**config.mk**
```make
export PLATFORM = ihp-sg13g2
export DESIGN_NAME = pay_station
export DESIGN_NICKNAME = d
export VERILOG_FILES = /design/src/rtl/pay_station.sv
export SDC_FILE = /design/constraint.sdc
export NUM_CORES = 1
export LEC_CHECK = 0
export ABC_AREA = 1
export CAP_MARGIN = 20
export CORE_MARGIN = 35
export CORE_UTILIZATION = 40
export CTS_BUF_LIST = sg13g2_buf_8
export DETAILED_ROUTE_END_ITERATION = 10
export DONT_BUFFER_PORTS = 1
export GPL_TIMING_DRIVEN = 1
export HOLD_SLACK_MARGIN = 0.06
export SYNTH_ARGS = -nofsm -noshare
export SYNTH_HDL_FRONTEND = slang
export SYNTH_SLANG_ARGS = --single-unit
```
**constraint.sdc**
```tcl
create_clock -name clk -period 1.4 [get_ports clk]
set_input_delay 0.35 -clock clk [delete_from_list [all_inputs] [get_ports clk]]
set_output_delay 0.35 -clock clk [all_outputs]
set_load 0.01 [all_outputs]
```
**src/rtl/pay_station.sv**
```systemverilog
// Parking pay station: parking timer, fee latch, coin collection with timeout refund.
// All outputs are registered; the next-state logic computes every register's next value.
module pay_station (
    input  logic       clk,
    input  logic       reset,
    input  logic       Ent_Sens,
    input  logic       Tick_1,
    input  logic       Ticket_Req,
    input  logic       Coin_In,
    input  logic [1:0] Coin_Val,
    input  logic       Gate_Ack,
    output logic       paid_stat,
    output logic [3:0] Fee_Due,
    output logic [3:0] Change_Out,
    output logic       Change_Vld,
    output logic       Busy
);

    typedef enum logic [1:0] {IDLE, PARKED, COLLECT, PAID} state_t;

    state_t     state, state_n;
    logic [7:0] timer, timer_n;
    logic [3:0] fee, fee_n;
    logic [4:0] credit, credit_n;
    logic [3:0] tmo, tmo_n;
    logic       paid_n, vld_n, busy_n;
    logic [3:0] fee_due_n, change_n;

    logic       coin_ok;
    logic [4:0] coin_amt;
    logic [4:0] fee_raw;
    logic [3:0] fee_calc;
    logic [4:0] sum;
    logic [4:0] owed;
    logic [4:0] over;

    always_ff @(posedge clk) begin
        if (reset) begin
            state      <= IDLE;
            timer      <= '0;
            fee        <= '0;
            credit     <= '0;
            tmo        <= '0;
            paid_stat  <= 1'b0;
            Fee_Due    <= '0;
            Change_Out <= '0;
            Change_Vld <= 1'b0;
            Busy       <= 1'b0;
        end else begin
            state      <= state_n;
            timer      <= timer_n;
            fee        <= fee_n;
            credit     <= credit_n;
            tmo        <= tmo_n;
            paid_stat  <= paid_n;
            Fee_Due    <= fee_due_n;
            Change_Out <= change_n;
            Change_Vld <= vld_n;
            Busy       <= busy_n;
        end
    end

    always_comb begin
        coin_ok = Coin_In && (Coin_Val != 2'b11);
        case (Coin_Val)
            2'b00:   coin_amt = 5'd1;
            2'b01:   coin_amt = 5'd2;
            2'b10:   coin_amt = 5'd5;
            default: coin_amt = 5'd0;
        endcase
        fee_raw  = 5'd1 + {1'b0, timer[7:4]};
        fee_calc = fee_raw[4] ? 4'd15 : fee_raw[3:0];
        sum      = credit + coin_amt;
        owed     = {1'b0, fee} - sum;
        over     = sum - {1'b0, fee};
    end

    always_comb begin
        state_n   = state;
        timer_n   = timer;
        fee_n     = fee;
        credit_n  = credit;
        tmo_n     = tmo;
        paid_n    = paid_stat;
        fee_due_n = Fee_Due;
        change_n  = Change_Out;
        vld_n     = 1'b0;

        // Parking timer runs in every occupied state; transitions below may clear it.
        if (Tick_1 && state != IDLE && timer != 8'hFF)
            timer_n = timer + 8'd1;

        case (state)
            IDLE: begin
                if (Ent_Sens) begin
                    state_n = PARKED;
                    timer_n = '0;
                end
            end
            PARKED: begin
                if (Ticket_Req) begin
                    state_n   = COLLECT;
                    fee_n     = fee_calc;
                    fee_due_n = fee_calc;
                    credit_n  = '0;
                    tmo_n     = '0;
                    change_n  = '0;
                end
            end
            COLLECT: begin
                // A valid coin wins over a coincident tick and restarts the timeout.
                if (coin_ok) begin
                    tmo_n    = '0;
                    credit_n = sum;
                    if (sum >= {1'b0, fee}) begin
                        state_n   = PAID;
                        paid_n    = 1'b1;
                        fee_due_n = '0;
                        change_n  = over[3:0];
                        vld_n     = 1'b1;
                    end else begin
                        fee_due_n = owed[3:0];
                    end
                end else if (Tick_1) begin
                    if (tmo == 4'd15) begin
                        state_n   = PARKED;
                        change_n  = credit[3:0];
                        vld_n     = 1'b1;
                        fee_due_n = '0;
                        credit_n  = '0;
                        tmo_n     = '0;
                    end else begin
                        tmo_n = tmo + 4'd1;
                    end
                end
            end
            PAID: begin
                if (Gate_Ack) begin
                    state_n = IDLE;
                    paid_n  = 1'b0;
                    timer_n = '0;
                end
            end
            default: state_n = IDLE;
        endcase

        busy_n = (state_n == COLLECT) || (state_n == PAID);
    end

endmodule
```
==> impl_metrics.yaml, run 1 <==
die:
  die_y_um: 164.6
  dieWidth_um: 164.6
  start_util: 0.4190
  io_pins: 20
  tapCellCount: 0
  rows: 24
  coreArea_um2: 8535
  dieArea_um2: 27080
final_layout:
  nNetsFinal: 362
  stdcell_count: 358
  area_growth_pct: 23.95
  n_antenna_cell: 0
  final_core_util: 0.5193
  layout-drive-gt1-share: 0.1369
clock_network:
  cts_sinks: 33
  cts_hold_buf: 0
  clockBufferDepth: 2
  ctsRootBufferMaster: "buf_8"
  cts_htree_levels: 3
  cts_tree: "done"
  tritoncts.num_buffers: 9
  clock_latency_ps: 170
  cts.clk_slew.worst_paths_ps: 30
detailed_routing:
  via_per_inst: 5.109
  wire_per_inst_um: 18.58
  route.detailed.drc: 0
  drt_pass1_iterations: 4
  vias: 1829
  drtIter0Drc: 73
  antenna_left: 0
  wl_um: 6652
critical_path:
  crit_chain: "inv_2 > nand2_2 > nand2_2 > nor2b_2 > nand2_2 > buf_1 > nand3_1 > nand3_1 > nand2_2 > nand2_2 > nand3_1 > buf_4 > nand2_2 > inv_2 > nor2_1 > nor2_1"
  crit_buf_inv: 4
  critPathRequiredTime_ps: 1450
  arrival_ps: 1360
  critPathMaxStageDelay_ps: 180
  critical_path_class: "flop to flop"
  crit_slowest_cell: "dfrbpq_2"
  end_kind: "flop"
  path_delay_family: "simple AND/OR/NAND/NOR gates"
  critPathMaxFanout: 5
  startpoint_type: "flop"
  crit_path_frequent_cell: "nand2_2"
grt:
  grt_antenna_before_repair: 0
  grt_pass1_wl_um: 10550
  overflow: 0
  first_global_vias: 1830
  grt_start_max_net_pins: 9
  grt_usage: 0.03532
timing:
  drv_fanout: 0
  slew_headroom: 0.9099
  finalCriticalPeriod_ps: 1304
  holdWs_ps: 232.5
  max_freq_mhz: 766.6
  slew_viol_final: 0
  hold_viol_final: 0
  setup_viol: 0
  setup-tns-final_ps: 0
  finalCritPeriodShare: 0.9317
  skew_ps: 2.404
  worst_pin_slew_ps: 225.9
placed_design:
  globalplace.congestion: 0.4787
  dp.cells: 334
  portBuffers: 0
  hpwl_um: 5401
synthesis:
  postSynthRegisterBits: 33
  synth_cells: 267
  avgSynthCellArea_um2: 13.39
  synthSimpleGateAreaFrac: 0.3217
  synth_mux_area_frac: 0
  yosysTopAreaCell: "dfrbpq_1"
  ys.flop_type: "dfrbpq_1"
  synthDistinctLibCells: 23
  synth_compound_area_frac: 0.1207
  synthXorXnorAreaFrac: 0.03247
  seq_area_frac_synth: 0.4521
  yosysTopAreaCellShare: 0.4521
  yosys-top-cells-area: "dfrbpq_1 (45%), nand2_1 (7.7%), nor2_1 (7.3%)"
  ys_warn_count: 1
  synth_comb_area_leader: "simple AND/OR/NAND/NOR gates"
  synth_area_um2: 3576
outcome:
  status: "complete, no violations"
run:
  maxCapViolations: 0
power_and_ir_drop:
  ir_drop_v: 0.003040
  p_per_area_nw_per_um2: 532.3
  leakage_uw: 0.2651
worst_hold_path:
  hold_path_class: "input port to flop"
==> kinds of logic after synthesis <==
logic type	Yosys count
AND/OR/NAND/NOR	137
AO/OA/AOI/OAI	46
buffers and inverters	42
flip-flops	33
XOR/XNOR	8
other	1
==> per-stage QoR <==
step | cell area [um2] | setup WS, ps | power [uW]
final | 4433 | 95.58 | 2359
after global routing | 4433 | -21.62 | 2461
after CTS | 4340 | 63.44 | 2375
after detailed placement | 4090 | -75.48 | 1603
after global placement | 4090 | -25.90 | 1598
after floorplan | 3808 | 17.87 | 1522
==> cells in the final DEF (no fill, tap or decap) <==
| master | Yosys | routed |
|---|---|---|
| nor2_2 | 4 | 5 |
| nand2_1 | 38 | 36 |
| nor3_1 | 13 | 13 |
| buf_4 | 0 | 1 |
| o21ai_1 | 16 | 16 |
| inv_2 | 6 | 6 |
| buf_8 | 0 | 10 |
| nand2b_1 | 3 | 3 |
| nand3_1 | 24 | 24 |
| dfrbpq_1 | 33 | 32 |
| inv_4 | 2 | 2 |
| nor2b_2 | 1 | 1 |
| a21oi_2 | 1 | 5 |
| tiehi | 1 | 33 |
| a21o_1 | 1 | 1 |
| xor2_1 | 5 | 5 |
| nor2_1 | 36 | 35 |
| dfrbpq_2 | 0 | 1 |
| xnor2_1 | 3 | 3 |
| nor2b_1 | 4 | 4 |
| nor3_2 | 1 | 1 |
| buf_1 | 2 | 41 |
| nand2_2 | 13 | 15 |
| inv_1 | 32 | 39 |
| a22oi_1 | 3 | 3 |
| buf_2 | 0 | 2 |
| a21oi_1 | 25 | 21 |
==> what timing repair did <==
item | CTS | global route
hold endpoints to repair | 0 | 0
setup endpoints to repair | 0 | 8
setup buffers | 0 | 9
gates resized for setup | 0 | 8
==> cells in the mapped netlist (2+ instances only) <==
library cell and number:
dfrbpq_1 33, xnor2_1 3, a22oi_1 3, nand2_2 13, a21oi_1 25, nor2b_1 4, nand2_1 38, nand2b_1 3
buf_1 2, xor2_1 5, inv_4 2, nand3_1 24, inv_2 6, nor2_2 4, nor3_1 13, inv_1 32
o21ai_1 16, nor2_1 36
==> final timing paths <==
path / start / to / slack (ps) / cells past startpoint
max: credit[0] / Change_Out[2] / 100 / 16
min: reset / Busy / 230 / 1
max reg2reg: credit[0] / Change_Out[2] / 100 / 16
min reg2reg: tmo[3] / tmo[3] / 290 / 2
==> registers in the layout, indices dropped and copies added, names as in the netlist <==
signal / flops
timer: 8
credit: 5
Change_Out: 4
Fee_Due: 4
fee: 4
tmo: 4
Busy: 1
Change_Vld: 1
paid_stat: 1
state: 1
==> final cells by class <==
| class | count | area [um2] |
|---|---|---|
| inverter | 40 | 239.5 |
| clock inverter | 7 | 38.10 |
| sequential | 33 | 1618 |
| tie | 33 | 239.5 |
| timing repair buffer | 45 | 353.8 |
| clock buffer | 9 | 212.3 |
| multi-input combinational | 191 | 1731 |
| fill | 539 | 4102 |
==> metal layers <==
| metal | track usage | wire length (um) | part of all wire | up-vias |
|---|---|---|---|---|
| Metal1 | - | - | - | 1038 |
| Metal2 | 0.08971 | 3747 | 0.56 | 766 |
| Metal3 | 0.05524 | 2719 | 0.41 | 25 |
| Metal4 | 0 | 185 | 0.028 | 0 |
| Metal5 | 0 | 0 | 0 | - |
==> where the power goes <==
part,switching [uW],internal (uW)
registers,32.3,1340
clock network,275,486
logic,138,88.8
total,445,1910
(Power assumes the default switching activity.)
==> run 2: changes to the inputs <==
--- a/config.mk
+++ b/config.mk
@@ -9,7 +9,6 @@
 export CAP_MARGIN = 20
 export CORE_MARGIN = 35
 export CORE_UTILIZATION = 40
-export CTS_BUF_LIST = sg13g2_buf_8
 export DETAILED_ROUTE_END_ITERATION = 10
 export DONT_BUFFER_PORTS = 1
 export GPL_TIMING_DRIVEN = 1
==> impl_metrics.yaml, run 2 (synthesis gave the netlist of run 1 again) <==
outcome:
  status: "complete, no violations"
clock_network:
  cts_hold_buf: 0
  ctsRootBufferMaster: "buf_4"
  cts_htree_levels: 3
  tritoncts.num_buffers: 9
  cts_tree: "done"
  clock_latency_ps: 230
  cts.clk_slew.worst_paths_ps: 40
  cts_sinks: 33
  clockBufferDepth: 2
die:
  tapCellCount: 0
  coreArea_um2: 8535
  rows: 24
  die_y_um: 164.6
  dieArea_um2: 27080
  dieWidth_um: 164.6
  start_util: 0.4190
  io_pins: 20
grt:
  grt_usage: 0.03495
  grt_start_max_net_pins: 9
  grt_pass1_wl_um: 10480
  first_global_vias: 1824
  overflow: 0
  grt_antenna_before_repair: 0
final_layout:
  regMostFlops: "timer"
  largest_reg_flops: 8
  final_core_util: 0.5079
  n_antenna_cell: 0
  design_area_um2: 4335
  layout_commonest_cell: "buf_1"
  layout-drive-gt1-share: 0.1317
  area_growth_pct: 21.21
  reg_top3: "timer: 8 flops, credit: 5 flops"
  final_cell_mix: "buf_1 (40), inv_1 (39), nand2_1 (36), nor2_1 (36), tiehi (33)"
  nNetsFinal: 361
timing:
  max_freq_mhz: 772.7
  slew_viol_final: 0
  setup_viol: 0
  drv_fanout: 0
  worst_pin_slew_ps: 217.6
  finalCriticalPeriod_ps: 1294
  setup_ws_ps: 105.8
  slew_headroom: 0.9132
  rsz0062_at_grt: "true"
  hold_viol_final: 0
  skew_ps: 4.843
  finalCritPeriodShare: 0.9244
detailed_routing:
  drt_pass1_iterations: 4
  metal3_length_um: 2701
  antenna_left: 0
  highest_layer: "Metal4"
  vias: 1829
  drtIter0Drc: 81
  wire_per_inst_um: 18.49
  via_per_inst: 5.123
  wl_um: 6600
  drt-metal2-wl_um: 3678
  wl_metal4_um: 220
  route.detailed.drc: 0
power_and_ir_drop:
  ir_drop_v: 0.003724
  finalPower_uw: 2079
  leakage_uw: 0.2690
  p_per_area_nw_per_um2: 479.7
critical_path:
  startpoint_type: "flop"
  crit_buf_inv: 3
  crit_slowest_cell: "dfrbpq_2"
  critPathMaxStageDelay_ps: 190
  end_kind: "flop"
  critPathMaxFanout: 5
  critPathRequiredTime_ps: 1510
  crit_path_frequent_cell: "nand2_2"
  critical_path_class: "flop to flop"
  arrival_ps: 1410
  path_delay_family: "simple AND/OR/NAND/NOR gates"
  crit_chain: "inv_2 > nand2_2 > nand2_2 > nor2b_2 > nand2_2 > buf_1 > nand3_1 > nand3_1 > nand2_2 > nand2_2 > nand3_1 > buf_4 > nand2_2 > nand2_1 > nand2_1 > nor2_1"
  rrSetupSlack_ps: 110
run:
  maxCapViolations: 0
placed_design:
  place_area_um2: 4090
  post-place-ws_ps: -75.48
  portBuffers: 0
  globalplace.congestion: 0.4787
  hpwl_um: 5401
worst_hold_path:
  hold_path_class: "input port to flop"
## run 2: cell types whose count changed in the layout (fill, tap and decap cells not counted), sizes merged
cell / change
buf: -1
## run 2: timing repair
action | CTS | global route
setup endpoints to repair | 0 | 8
setup buffers | 0 | 8
gates resized for setup | 0 | 6
## run 2: layout make-up
cell class | instances | area [um2]
repair buffers | 44 | 346.6
clock buffers | 9 | 130.6
flip-flops and latches | 33 | 1618
inverters | 40 | 239.5
tie cells | 33 | 239.5
clock inverters | 7 | 38.10
fillers | 541 | 4200
multi-input cells | 191 | 1722
## run 2: path summary, 6_finish.rpt
path	startpoint	end	cells past startpoint
max	credit[0]	Change_Out[3]	16
min	reset	credit[4]	1
max reg2reg	credit[0]	Change_Out[3]	16
min reg2reg	tmo[3]	tmo[3]	2
## run 2: power by group
group	switching, uW	internal (uW)
logic	136	87.8
registers	32.0	1340
clock network	237	250
## run 2: metal layers
metal / vias up / global-route usage
Metal4: 0 / 0
Metal1: 1032 / -
Metal2: 771 / 0.08871
Metal5: - / 0
Metal3: 26 / 0.05471
## run 2: per-stage QoR
stage / hold WS, ps / setup TNS, ps / cells
after floorplan: 269.7 / 0 / 299
after global placement: 283.7 / -96.56 / 334
after detailed placement: 288.3 / -399.4 / 334
after CTS: 163.8 / 0 / 350
after global routing: 154.1 / -72.56 / 357
final: 170.8 / 0 / 357
==> run 3: changes to the inputs <==
==> constraint.sdc (replaced) <==
create_clock -name clk -period 1.4 [get_ports clk]
set_input_delay 0.14 -clock clk [delete_from_list [all_inputs] [get_ports clk]]
set_output_delay 0.14 -clock clk [all_outputs]
set_load 0.01 [all_outputs]
==> impl_metrics.yaml, run 3 (synthesis gave the netlist of run 1 again) <==
clock_network:
  cts_tree: "done"
  cts.clk_slew.worst_paths_ps: 40
  cts_sinks: 33
  clock_latency_ps: 220
  tritoncts.num_buffers: 9
  cts_htree_levels: 3
  ctsRootBufferMaster: "buf_4"
  clockBufferDepth: 2
die:
  io_pins: 20
  start_util: 0.4190
  coreArea_um2: 8535
  rows: 24
  dieArea_um2: 27080
  die_y_um: 164.6
  tapCellCount: 0
  dieWidth_um: 164.6
detailed_routing:
  via_per_inst: 5.340
  route.detailed.drc: 0
  drt_pass1_iterations: 4
  antenna_left: 0
  drtIter0Drc: 101
  wl_um: 6792
  wire_per_inst_um: 20.09
  vias: 1805
timing:
  finalCriticalPeriod_ps: 1326
  setup_viol: 0
  skew_ps: 6.778
  hold_viol_final: 0
  setup-tns-final_ps: 0
  slew_viol_final: 0
  max_freq_mhz: 754.4
  drv_fanout: 0
  worst_pin_slew_ps: 310.5
  finalCritPeriodShare: 0.9468
  slew_headroom: 0.8762
final_layout:
  largest_reg_flops: 8
  area_growth_pct: 17.76
  stdcell_count: 338
  n_antenna_cell: 0
  reg_top3: "timer: 8 flops, credit: 5 flops"
  layout_commonest_cell: "inv_1"
  regMostFlops: "timer"
  final_core_util: 0.4934
  final_cell_mix: "inv_1 (39), nand2_1 (38), nor2_1 (35), tiehi (33), dfrbpq_1 (32)"
  design_area_um2: 4211
  layout-drive-gt1-share: 0.1302
  nNetsFinal: 342
power_and_ir_drop:
  finalPower_uw: 2073
  p_per_area_nw_per_um2: 492.3
  ir_drop_v: 0.003331
  leakage_uw: 0.2784
placed_design:
  portBuffers: 0
  dp.cells: 306
  globalplace.congestion: 0.4773
  place_area_um2: 3859
  hpwl_um: 5291
critical_path:
  critical_path_class: "flop to flop"
  startpoint_type: "flop"
  crit-reg2reg-launch: "credit[0]"
  critPathMaxFanout: 6
  worstSetupStartpoint: "credit[0]"
  critPathMaxStageDelay_ps: 200
  arrival_ps: 1430
  crit_buf_inv: 3
  crit_slowest_cell: "dfrbpq_2"
  critPathRequiredTime_ps: 1500
  crit_chain: "inv_2 > nand2_2 > nand2_2 > nor2b_2 > nand2_2 > nand2_2 > nand2_2 > xnor2_1 > nor2_2 > nand3_1 > buf_4 > nand2_2 > inv_2 > nor2_1 > nor2_1"
  end_kind: "flop"
  crit_path_frequent_cell: "nand2_2"
  path_delay_family: "simple AND/OR/NAND/NOR gates"
grt:
  grt_usage: 0.03557
  use_metal3: 0.05458
  grt_antenna_before_repair: 0
  grt_most_used_layer: "Metal2"
  first_global_vias: 1724
  grt_pass1_wl_um: 10540
  metal2_usage: 0.09171
  overflow: 0
  gr-usage-metal4: 0
  grt_start_max_net_pins: 9
worst_hold_path:
  hold_path_class: "input port to flop"
  hp-start: "Gate_Ack"
outcome:
  status: "complete, no violations"
run:
  maxCapViolations: 0
[run 3: cell count changes in the layout (fill, tap and decap cells not counted), moves of 2 or more]
| cell | previous run | this run |
|---|---|---|
| nand2_2 | 15 | 13 |
| dlygate4sd3_1 | 0 | 3 |
| buf_2 | 2 | 0 |
| buf_1 | 40 | 20 |
| nand2_1 | 36 | 38 |
[run 3: final cells by class]
cell class	instances	area, um2
clock buffers	9	130.6
fillers	536	4324
flip-flops and latches	33	1618
repair buffers	25	223.2
tie cells	33	239.5
inverters	40	243.1
clock inverters	7	38.10
multi-input cells	191	1718
[run 3: worst paths after layout]
kind / to / slack (ps) / cells after the start
min: Busy / 110 / 3
min reg2reg: tmo[3] / 300 / 2
max: Change_Out[1] / 70 / 15
max reg2reg: Change_Out[1] / 70 / 15
[run 3: what timing repair did]
item	CTS	global route
setup buffers	1	12
hold endpoints to repair	3	0
pin swaps	1	8
endpoints found under the setup margin	2	14
hold buffers	3	0
resized for setup	0	6
[run 3: tightest hold or removal path, stage by stage]
cell     delay (ps)
nor3_1           40
nor2_1           60
a21oi_1          60
[run 3: report_power, final]
group	internal [uW]	switching [uW]	total, uW
clock	250	240	491
sequential	1340	32.5	1370
combinational	78.1	137	215
[run 3: metal layers]
metal	up-vias	routed length, um
Metal1	990	-
Metal2	765	3550
Metal3	50	2766
Metal4	0	475
Metal5	-	0
[run 3: per-stage QoR]
step | setup WS [ps] | hold slack [ps]
after CTS | 12.41 | 96.71
after detailed placement | 13.21 | 199.0
after global placement | 47.30 | 198.9
after floorplan | 158.6 | 192.7
after global routing | -48.16 | 82.93
final | 74.50 | 114.2
